==> src/rtl/serial_subtractor.sv <==
// Bit-serial LSB-first subtractor: one full-subtractor cell plus a borrow flop
// computes A - B over WIDTH clocks behind a start/done handshake.
module serial_subtractor #(
    parameter int WIDTH = 8
) (
    input  logic             i_clk,
    input  logic             i_rst_n,
    input  logic             i_start,
    input  logic [WIDTH-1:0] i_a,
    input  logic [WIDTH-1:0] i_b,
    output logic             o_busy,
    output logic             o_d,
    output logic             o_d_valid,
    output logic [WIDTH-1:0] o_diff,
    output logic             o_borrow,
    output logic             o_done
);

    // state | meaning
    // IDLE  | waiting for i_start, last result held on o_diff/o_borrow
    // SHIFT | one difference bit per cycle, LSB first
    // DONE  | one-cycle o_done pulse with the new result
    localparam int CW = $clog2(WIDTH + 1);
    localparam logic [1:0] S_IDLE  = 2'd0;
    localparam logic [1:0] S_SHIFT = 2'd1;
    localparam logic [1:0] S_DONE  = 2'd2;

    logic [1:0]       state;
    logic [WIDTH-1:0] sa;
    logic [WIDTH-1:0] sb;
    logic [WIDTH-1:0] res;
    logic [WIDTH-1:0] diff_q;
    logic             borrow_q;
    logic             bf;
    logic [CW-1:0]    cnt;

    logic bit_a;
    logic bit_b;
    logic hs1_d;
    logic hs1_b;
    logic hs2_b;
    logic d;
    logic bout;
    logic last_bit;

    // Full subtractor built from two half subtractors.
    assign bit_a    = sa[0];
    assign bit_b    = sb[0];
    assign hs1_d    = bit_a ^ bit_b;
    assign hs1_b    = ~bit_a & bit_b;
    assign d        = hs1_d ^ bf;
    assign hs2_b    = ~hs1_d & bf;
    assign bout     = hs1_b | hs2_b;
    assign last_bit = (cnt == CW'(WIDTH - 1));

    always_ff @(posedge i_clk or negedge i_rst_n) begin
        if (!i_rst_n) begin
            state    <= S_IDLE;
            sa       <= '0;
            sb       <= '0;
            res      <= '0;
            diff_q   <= '0;
            borrow_q <= 1'b0;
            bf       <= 1'b0;
            cnt      <= '0;
        end else begin
            case (state)
                S_IDLE: begin
                    if (i_start) begin
                        sa    <= i_a;
                        sb    <= i_b;
                        bf    <= 1'b0;
                        cnt   <= '0;
                        state <= S_SHIFT;
                    end
                end
                S_SHIFT: begin
                    bf  <= bout;
                    sa  <= sa >> 1;
                    sb  <= sb >> 1;
                    res <= {d, res[WIDTH-1:1]};
                    cnt <= cnt + 1'b1;
                    if (last_bit) begin
                        // Published copy is separate so o_diff holds steady during SHIFT.
                        diff_q   <= {d, res[WIDTH-1:1]};
                        borrow_q <= bout;
                        state    <= S_DONE;
                    end
                end
                S_DONE: begin
                    state <= S_IDLE;
                end
                default: begin
                    state <= S_IDLE;
                end
            endcase
        end
    end

    assign o_busy    = (state != S_IDLE);
    assign o_d_valid = (state == S_SHIFT);
    assign o_d       = o_d_valid & d;
    assign o_done    = (state == S_DONE);
    assign o_diff    = diff_q;
    assign o_borrow  = borrow_q;

endmodule

==> config.mk <==
export PLATFORM = asap7
export DESIGN_NAME = serial_subtractor
export DESIGN_NICKNAME = d
export VERILOG_FILES = /design/src/rtl/serial_subtractor.sv
export SDC_FILE = /design/constraint.sdc
export NUM_CORES = 1
export LEC_CHECK = 0
export CORE_MARGIN = 0.75
export CORE_UTILIZATION = 35
export CORNER = TC
export DETAILED_ROUTE_END_ITERATION = 7
export DONT_BUFFER_PORTS = 1
export HOLD_SLACK_MARGIN = 10.0
export SETUP_SLACK_MARGIN = 5.0
export SLEW_MARGIN = 20
export SYNTH_ARGS = -nofsm -noshare
export SYNTH_HDL_FRONTEND = slang
export SYNTH_SLANG_ARGS = --single-unit
==> constraint.sdc <==
# times in ps, capacitances in fF
create_clock -name i_clk -period 200 [get_ports i_clk]
set_input_delay 40 -clock i_clk [delete_from_list [all_inputs] [get_ports i_clk]]
set_output_delay 40 -clock i_clk [all_outputs]
set_load 3 [all_outputs]
==> results of run 1 <==
-- cells by family after synthesis --
| group | Yosys count | synth area share |
|---|---|---|
| flip-flops | 39 | 0.523 |
| AND/OR/NAND/NOR | 44 | 0.139 |
| other | 1 | 0.00155 |
| XOR/XNOR | 1 | 0.00568 |
| AO/OA/AOI/OAI | 55 | 0.217 |
| buffers and inverters | 47 | 0.106 |
| adder cells (fa/ha/maj) | 1 | 0.00722 |
-- power groups by stage --
| stage | combinational [mW] | clock [mW] | sequential, mW |
|---|---|---|---|
| final | 0.803 | 0.137 | 0.467 |
| after global routing | 0.841 | 0.145 | 0.474 |
| after CTS | 0.754 | 0.139 | 0.467 |
| after detailed placement | 0.611 | 0 | 0.475 |
| after global placement | 0.604 | 0 | 0.474 |
| after floorplan | 0.532 | 0 | 0.469 |
-- flip-flops by register name, indices dropped and copies added, names as in the netlist --
register	flops
bf	1
cnt	4
o_diff	8
res	7
o_borrow	1
sa	8
sb	8
state	2
-- layer usage --
layer | GRT usage | vias up
M5 | 0.0161 | 0
M1 | - | 778
M6 | 0 | 0
M2 | 0.141 | 1143
M4 | 0.0232 | 13
M7 | 0 | -
M3 | 0.139 | 102
-- worst max path at each step --
stage                        start  cells after the start  slack [ps]    end
after floorplan                 bf                      3         -20    o_d
after global placement    state[0]                      4         -16  sa[5]
after detailed placement        bf                      3         -20    o_d
after CTS                    sb[0]                      3         -79    o_d
after global routing            bf                      3         -89    o_d
final                           bf                      3         -76    o_d
-- synth_stat cells --
master	count	area, um2
BUFx6f	5	0.729
XNOR2x2	1	0.160
TIEHIx1	1	0.0437
DFFASRHQNx1	39	14.8
OAI22x1	1	0.146
BUFx4f	2	0.233
NOR2x1	4	0.350
OA211x2	13	1.52
BUFx2	2	0.146
AND3x1	10	0.875
NAND2x1	11	0.962
INVx5	1	0.102
OA21x2	11	1.12
INVx1	32	1.40
OAI21x1	2	0.233
OR2x2	1	0.0875
OR3x1	15	1.31
AND2x2	1	0.0875
NAND2x2	1	0.146
AOI21x1	18	2.10
FAx1	1	0.204
INVx3	1	0.0729
AO21x1	7	0.612
AND5x1	1	0.117
INVx2	1	0.0583
AO22x1	3	0.394
BUFx3	3	0.262
-- per-stage QoR --
step | util | TNS (ps) | cells | cell area, um2
floorplan | - | -144 | 226 | 30.3
global placement | 0.410 | -248 | 301 | 32.8
detailed placement | 0.410 | -320 | 301 | 32.8
CTS | 0.476 | -1080 | 348 | 38.0
global route | 0.491 | -1768 | 356 | 39.2
finish | 0.491 | -1478 | 356 | 39.2
-- final cells by class --
type	count	area, um2	share of cell area
flip-flops and latches	39	14.8	0.377
multi-input cells	102	11.1	0.282
repair buffers	67	7.19	0.183
well taps	66	1.92	0.0491
inverters	35	1.75	0.0446
tie cells	39	1.71	0.0435
clock buffers	8	0.787	0.0201
-- repair_timing --
| item | CTS | global route |
|---|---|---|
| hold endpoints to repair | 56 | 4 |
| pin swaps | 13 | 15 |
| setup endpoints to repair | 36 | 44 |
| cloned | 4 | 0 |
| hold buffers | 20 | 1 |
| setup buffers | 16 | 10 |
| resized for setup | 33 | 15 |
-- critical path, cell delays in order, from the launching register on --
cell         delay [ps]
DFFASRHQNx1          69
INVx1                18
FAx1                 53
AND3x2               43
==> out/results.txt, run 1 <==
Failing checks - negative setup slack
H-tree levels - 2
R2R Path End - cnt[2]
Final hold vios - 0
CTS Buf Count - 5
M4 wire len - 44 um
Total chip power - 1.41 mW
Crit path DAT - 236 ps
Cell variety after synth - 27
CP Class - reg -> out
Starting Density - 0.354
Gr usage total - 0.0657
Detail Route Antenna Nets - 0
Total gr overflow - 0
Port bufs - 0
DR iter-0 viols - 23
Die height - 10.5 um
Clock slew at reported path FFs - 36 ps
Detailed Place HPWL - 339 um
Worst hold path type - in -> async
Vias in the first global route - 2,014
Worst IR Drop VDD - 7.08 mV
Fmax - 3620 MHz
Max Slew Vio Count - 0
Psw - 0.511 mW
CTS tree - done
Gate power share - 0.571
Core Area - 79.9 um2
DR WL/cell - 1.55 um
Share of layout cells above drive strength 1 - 0.393
Layout fillers - 411
Area growth syn-to-layout - 38.8%
Pint - 0.896 mW
Boundary pin count - 32
Net Sw Frac - 0.363
Power per cell area - 35,900 nW/um2
Place WS - -20.4 ps
Pin count of the biggest net entering global routing - 40
WL final - 552 um
M3 routed WL - 284 um
Least-Margin Pin Slew - 169 ps
Min Hold Slack - 13.8 ps
Wl on M2 - 214 um
Clk buf depth - 2
Sequential share of power - 0.332
Clock skew - 4.87 ps
Most frequent cells in the layout - DFFASRHQNx1 (39), TIEHIx1 (39), INVx1 (31), BUFx2 (27)
CP startpoint kind - register
Row cnt - 33
Status - complete, but fails checks
FF-to-FF Start - state[0]
Post-synthesis sequential area ratio - 0.523
Period utilisation layout - 1.38
Tmin final - 276 ps
R2r setup slk - -53 ps
# DRC - 0
Clock root buffer - BUFx2
Final setup vio count - 41
CP required - 160 ps
First-pass GRT wire length - 921 um
Warnings from Yosys - 1
Max-Cap Viols - 0
Worst-case reg-to-reg path depth - 8
Clock network power share - 0.097
1st-pass router iterations - 2
Vias per cell - 5.72
Synthesized flop and latch total - 39
Leakage - 29.8 nW
Mean Syn Cell Area - 0.150 um2
Insertion delay to the later sink of the worst-skew pair - 52 ps
RePlAce Congestion - 0.508
Total die area - 110 um2
Post-Syn Instances - 188
Top routing layer used - M5
Vias - 2,036
Max_slew headroom - 0.471
CTS Sinks - 39
Nets - 309
Crit end category - output pin
Die width - 10.5 um
Post-route setup slack - -76.4 ps
Syn Std Cell Area - 28.3 um2
RSZ-0062 raised after global routing - true
Antenna diodes - 0
Critical path peak fanout - 2
(Power assumes the default switching activity.)
==> run 2: changes to the inputs <==
==> constraint.sdc (replaced) <==
# times in ps, capacitances in fF
create_clock -name i_clk -period 330 [get_ports i_clk]
set_input_delay 66 -clock i_clk [delete_from_list [all_inputs] [get_ports i_clk]]
set_output_delay 66 -clock i_clk [all_outputs]
set_load 3 [all_outputs]
==> run 2 against run 1 <==
Compared with the run above: the run now ends clean; sequential share of layout area up 8.2 points; final cell count fell by 16%; critical path depth unchanged; count of clock-buffer cells in the layout is 2 lower; clock power is 55% lower; sequential cell count stayed put; sequential power fell by 39%; global-route usage down 1.2 points; combinational power down 58%; total power decreased by 51%; clock skew hardly changed; critical path type unchanged; critical endpoint unchanged; largest cell class unchanged; largest power group unchanged; highest routed layer unchanged.
==> out/results.txt, run 2 (synthesis results as in run 1) <==
Final hold vios - 0
Detailed Place HPWL - 329 um
Max-Cap Viols - 0
DP Area - 31.0 um2
Clock root buffer - BUFx2
Worst IR Drop VDD - 3.48 mV
Worst-case reg-to-reg path depth - 4
CP startpoint kind - register
Die height - 10.5 um
Vias - 1,744
Tmin final - 312 ps
1st-pass router iterations - 4
Clk buf depth - 2
Final setup vio count - 0
Place WS - 64.4 ps
Period utilisation layout - 0.947
Hold depth - 2
Core Area - 79.9 um2
Cell count after placement - 285
Fmax - 3200 MHz
Post-route cell area - 32.2 um2
Most frequent cells in the layout - DFFASRHQNx1 (39), TIEHIx1 (39), INVx1 (32), AOI21x1 (18), OR3x1 (15)
Detail Route Antenna Nets - 0
CTS Sinks - 39
RePlAce Congestion - 0.541
CTS tree - done
Antenna diodes - 0
Total die area - 110 um2
Starting Density - 0.354
RSZ-0062 raised after global routing - false
Port bufs - 0
Vias in the first global route - 1,695
Share of layout cells above drive strength 1 - 0.219
WL final - 463 um
H-tree levels - 2
Vias per cell - 5.83
Row cnt - 33
Leakage - 18.7 nW
DR WL/cell - 1.55 um
Power per cell area - 21,300 nW/um2
Finished Layout Cells - 299
# DRC - 0
Crit end category - output pin
First-pass GRT wire length - 763 um
CP required - 264 ps
Post-route setup slack - 17.5 ps
Crit path DAT - 246 ps
Insertion delay to the later sink of the worst-skew pair - 52 ps
Max_slew headroom - 0.476
Clock skew - 4.88 ps
Status - finished clean
DR iter-0 viols - 43
Worst hold path type - in -> reg
Gr usage total - 0.0542
Max Slew Vio Count - 0
Fin util - 0.403
Setup TNS - 0 ps
Total gr overflow - 0
Boundary pin count - 32
Nets - 253
Pin count of the biggest net entering global routing - 40
CTS Buf Count - 5
Clock slew at reported path FFs - 35 ps
CP Class - reg -> out
Critical path peak fanout - 2
Least-Margin Pin Slew - 168 ps
Die width - 10.5 um
Area growth syn-to-layout - 13.9%
==> run 2: changes by cell type in the layout (fill, tap and decap cells not counted), moves of 2 or more <==
cell / before / now
BUFx12f: 2 / 0
BUFx2: 27 / 9
BUFx3: 21 / 6
BUFx4f: 2 / 0
BUFx6f: 21 / 3
BUFx8: 2 / 0
INVx3: 0 / 2
NAND2x1: 8 / 11
NAND2x2: 4 / 1
==> run 2: repair_timing <==
item | 4_1_cts | 5_1_grt
pin swaps | 0 | 1
endpoints found under the hold margin | 41 | 0
hold buffers | 3 | 0
gates resized for setup | 1 | 0
setup endpoints to repair | 1 | 2
setup buffers | 0 | 4
==> run 2: per-layer routing <==
| layer | up-vias | wire length (um) | GRT usage |
|---|---|---|---|
| M7 | - | 0 | 0 |
| M6 | 0 | 0 | 0 |
| M5 | 0 | 24 | 0.0214 |
| M4 | 27 | 31 | 0.0177 |
| M3 | 81 | 220 | 0.107 |
| M2 | 973 | 187 | 0.119 |
| M1 | 663 | - | - |
==> run 2: worst paths after layout <==
check	startpoint	slack (ps)	end
min in group asynchronous	i_rst_n	39	sb[5]
min	i_a[7]	27	sa[7]
max	bf	18	o_d
max reg2reg	state[0]	70	o_diff[2]
min reg2reg	o_diff[7]	55	o_diff[7]
max in group asynchronous	i_rst_n	254	res[2]
==> run 2: power by group <==
group	total [mW]	switching [mW]	leakage (nW)	internal (mW)
sequential	0.285	0.0491	6.88	0.236
clock	0.0623	0.0426	0.486	0.0197
combinational	0.337	0.179	11.3	0.158
==> run 2: critical path: stages, from the launching register on <==
cell         delay, ps
DFFASRHQNx1         67
INVx1               20
FAx1                61
AND3x2              45
==> run 2: area by class of cell <==
cell class | count | area [um2]
tap | 66 | 1.92
inverter | 35 | 1.63
tie | 39 | 1.71
fill | 438 | 47.7
clock buffer | 6 | 0.437
sequential | 39 | 14.8
multi-input combinational | 101 | 10.4
clock inverter | 1 | 0.0729
timing repair buffer | 12 | 1.18
==> run 2: metrics by stage <==
step                total power [mW]  hold slack [ps]
floorplan                      0.598             44.8
global placement               0.615             45.4
detailed placement             0.617             45.3
CTS                            0.682             25.1
global route                   0.712             20.5
finish                         0.684             27.4
==> run 3: changes to the inputs <==
--- a/config.mk
+++ b/config.mk
@@ -5,11 +5,11 @@
 export SDC_FILE = /design/constraint.sdc
 export NUM_CORES = 1
 export LEC_CHECK = 0
+export BUFFER_PORTS_ARGS = -buffer_cell BUFx2_ASAP7_75t_R
 export CORE_MARGIN = 0.75
 export CORE_UTILIZATION = 35
 export CORNER = TC
 export DETAILED_ROUTE_END_ITERATION = 7
-export DONT_BUFFER_PORTS = 1
 export HOLD_SLACK_MARGIN = 10.0
 export SETUP_SLACK_MARGIN = 5.0
 export SLEW_MARGIN = 20
==> run 3 against run 2 <==
Compared with the run above: final cell count increased by 11%; sequential power about the same; sequential cell count unchanged; non-clock buffer count increased by 33; maximum frequency decreased by 2.2%; clock skew increased by 0.37 ps; total power increased by 12%; sequential share of layout area decreased by 3.7 points; final area increased by 8.9%; highest routed layer unchanged; combinational power increased by 14%; critical path depth increased by 1.
==> out/results.txt, run 3 (synthesis results as in run 1) <==
Status - finished clean
Global route hottest layer - M2
CP Class - reg -> out
Pint - 0.484 mW
CTS tree - done
Grt M3 use - 0.110
Share of layout cells above drive strength 1 - 0.322
Least-Margin Pin Slew - 181 ps
Pin count of the biggest net entering global routing - 40
H-tree levels - 2
Place WS - 57.3 ps
Max_slew headroom - 0.434
Finished Layout Cells - 333
M4 Use GR - 0.0136
Boundary pin count - 32
Cell count after placement - 316
DR iter-0 viols - 37
Total die area - 110 um2
CTS Buf Count - 5
WL final - 468 um
Row cnt - 33
Most frequent cells in the layout - DFFASRHQNx1 (39), TIEHIx1 (39), BUFx2 (35), INVx1 (30), AOI21x1 (18)
Setup TNS - 0 ps
Leakage - 21.9 nW
Die height - 10.5 um
CTS Hold Buffers Added - 0
CTS Sinks - 39
# DRC - 0
DR WL/cell - 1.41 um
Insertion delay to the later sink of the worst-skew pair - 54 ps
Tmin final - 320 ps
Period utilisation layout - 0.968
CP startpoint kind - register
Clock network power share - 0.129
Final setup vio count - 0
Worst hold path type - in -> reg
RSZ-0062 raised after global routing - true
Detailed Place HPWL - 326 um
Die width - 10.5 um
Post-route setup slack - 10.4 ps
Max-Cap Viols - 0
Port bufs - 31
Psw - 0.284 mW
Final hold vios - 0
Gr usage total - 0.0552
Crit path DAT - 254 ps
Area growth syn-to-layout - 24.0%
Vias per cell - 5.62
Net Sw Frac - 0.370
1st-pass router iterations - 4
Sequential share of power - 0.372
RePlAce Congestion - 0.528
Critical path peak fanout - 2
CP required - 264 ps
Gate power share - 0.499
Power per cell area - 21,900 nW/um2
Clk buf depth - 2
Core Area - 79.9 um2
Clock root buffer - BUFx2
Max Slew Vio Count - 0
Antenna diodes - 0
Nets - 286
Fmax - 3130 MHz
Crit end category - output pin
Vias in the first global route - 1,799
Total gr overflow - 0
Clock slew at reported path FFs - 38 ps
Clock skew - 5.26 ps
Detail Route Antenna Nets - 0
First-pass GRT wire length - 789 um
Worst IR Drop VDD - 3.73 mV
Vias - 1,870
Starting Density - 0.354
Grt M2 use - 0.124
-- run 3: repair_timing --
item | in CTS | in global routing
setup buffers | 8 | 1
pin swaps | 1 | 2
setup endpoints to repair | 1 | 1
gates resized for setup | 1 | 2
-- run 3: area by class of cell --
cell class                 instances  area (um2)
clock buffer                       8       0.977
fill                             467        44.8
inverter                          35        1.66
multi-input combinational        101        10.4
sequential                        39        14.8
tap                               66        1.92
tie                               39        1.71
timing repair buffer              45        3.56
-- run 3: critical path, cell delays in order (launching register included) --
cell	delay (ps)
DFFASRHQNx1	72
INVx2	14
FAx1	53
AND3x1	38
BUFx3	23
-- run 3: routing by layer --
layer | wire, um | up-vias
M7 | 0 | -
M6 | 0 | 0
M5 | 23 | 0
M4 | 31 | 29
M3 | 229 | 80
M2 | 184 | 1031
M1 | - | 730
-- run 3: path summary, 6_finish.rpt --
path                       cells past startpoint   endpoint  slack [ps]       from
max                                            4        o_d          10         bf
max in group asynchronous                      1     res[3]         250    i_rst_n
min                                            2      sa[7]          26     i_a[7]
min in group asynchronous                      1      sb[4]          34    i_rst_n
max reg2reg                                    5  o_diff[2]          72   state[1]
min reg2reg                                    1  o_diff[7]          54  o_diff[7]
-- run 3: power by group through the flow --
stage / Sequential, mW / Clock (mW) / Combinational, mW
after floorplan: 0.284 / 0 / 0.314
after global placement: 0.292 / 0 / 0.350
after detailed placement: 0.294 / 0 / 0.353
after CTS: 0.286 / 0.100 / 0.376
after global routing: 0.291 / 0.104 / 0.405
final: 0.286 / 0.0989 / 0.384
-- run 3: metrics by stage --
stage	utilization	hold slack, ps	instance area [um2]	power [mW]
2_1_floorplan	-	44.8	29.9	0.598
3_3_place_gp	0.416	56.7	33.2	0.643
3_5_place_dp	0.416	57.2	33.2	0.646
4_1_cts	0.437	24.6	34.9	0.762
5_1_grt	0.439	22.8	35.0	0.800
6_report	0.439	26.1	35.0	0.769
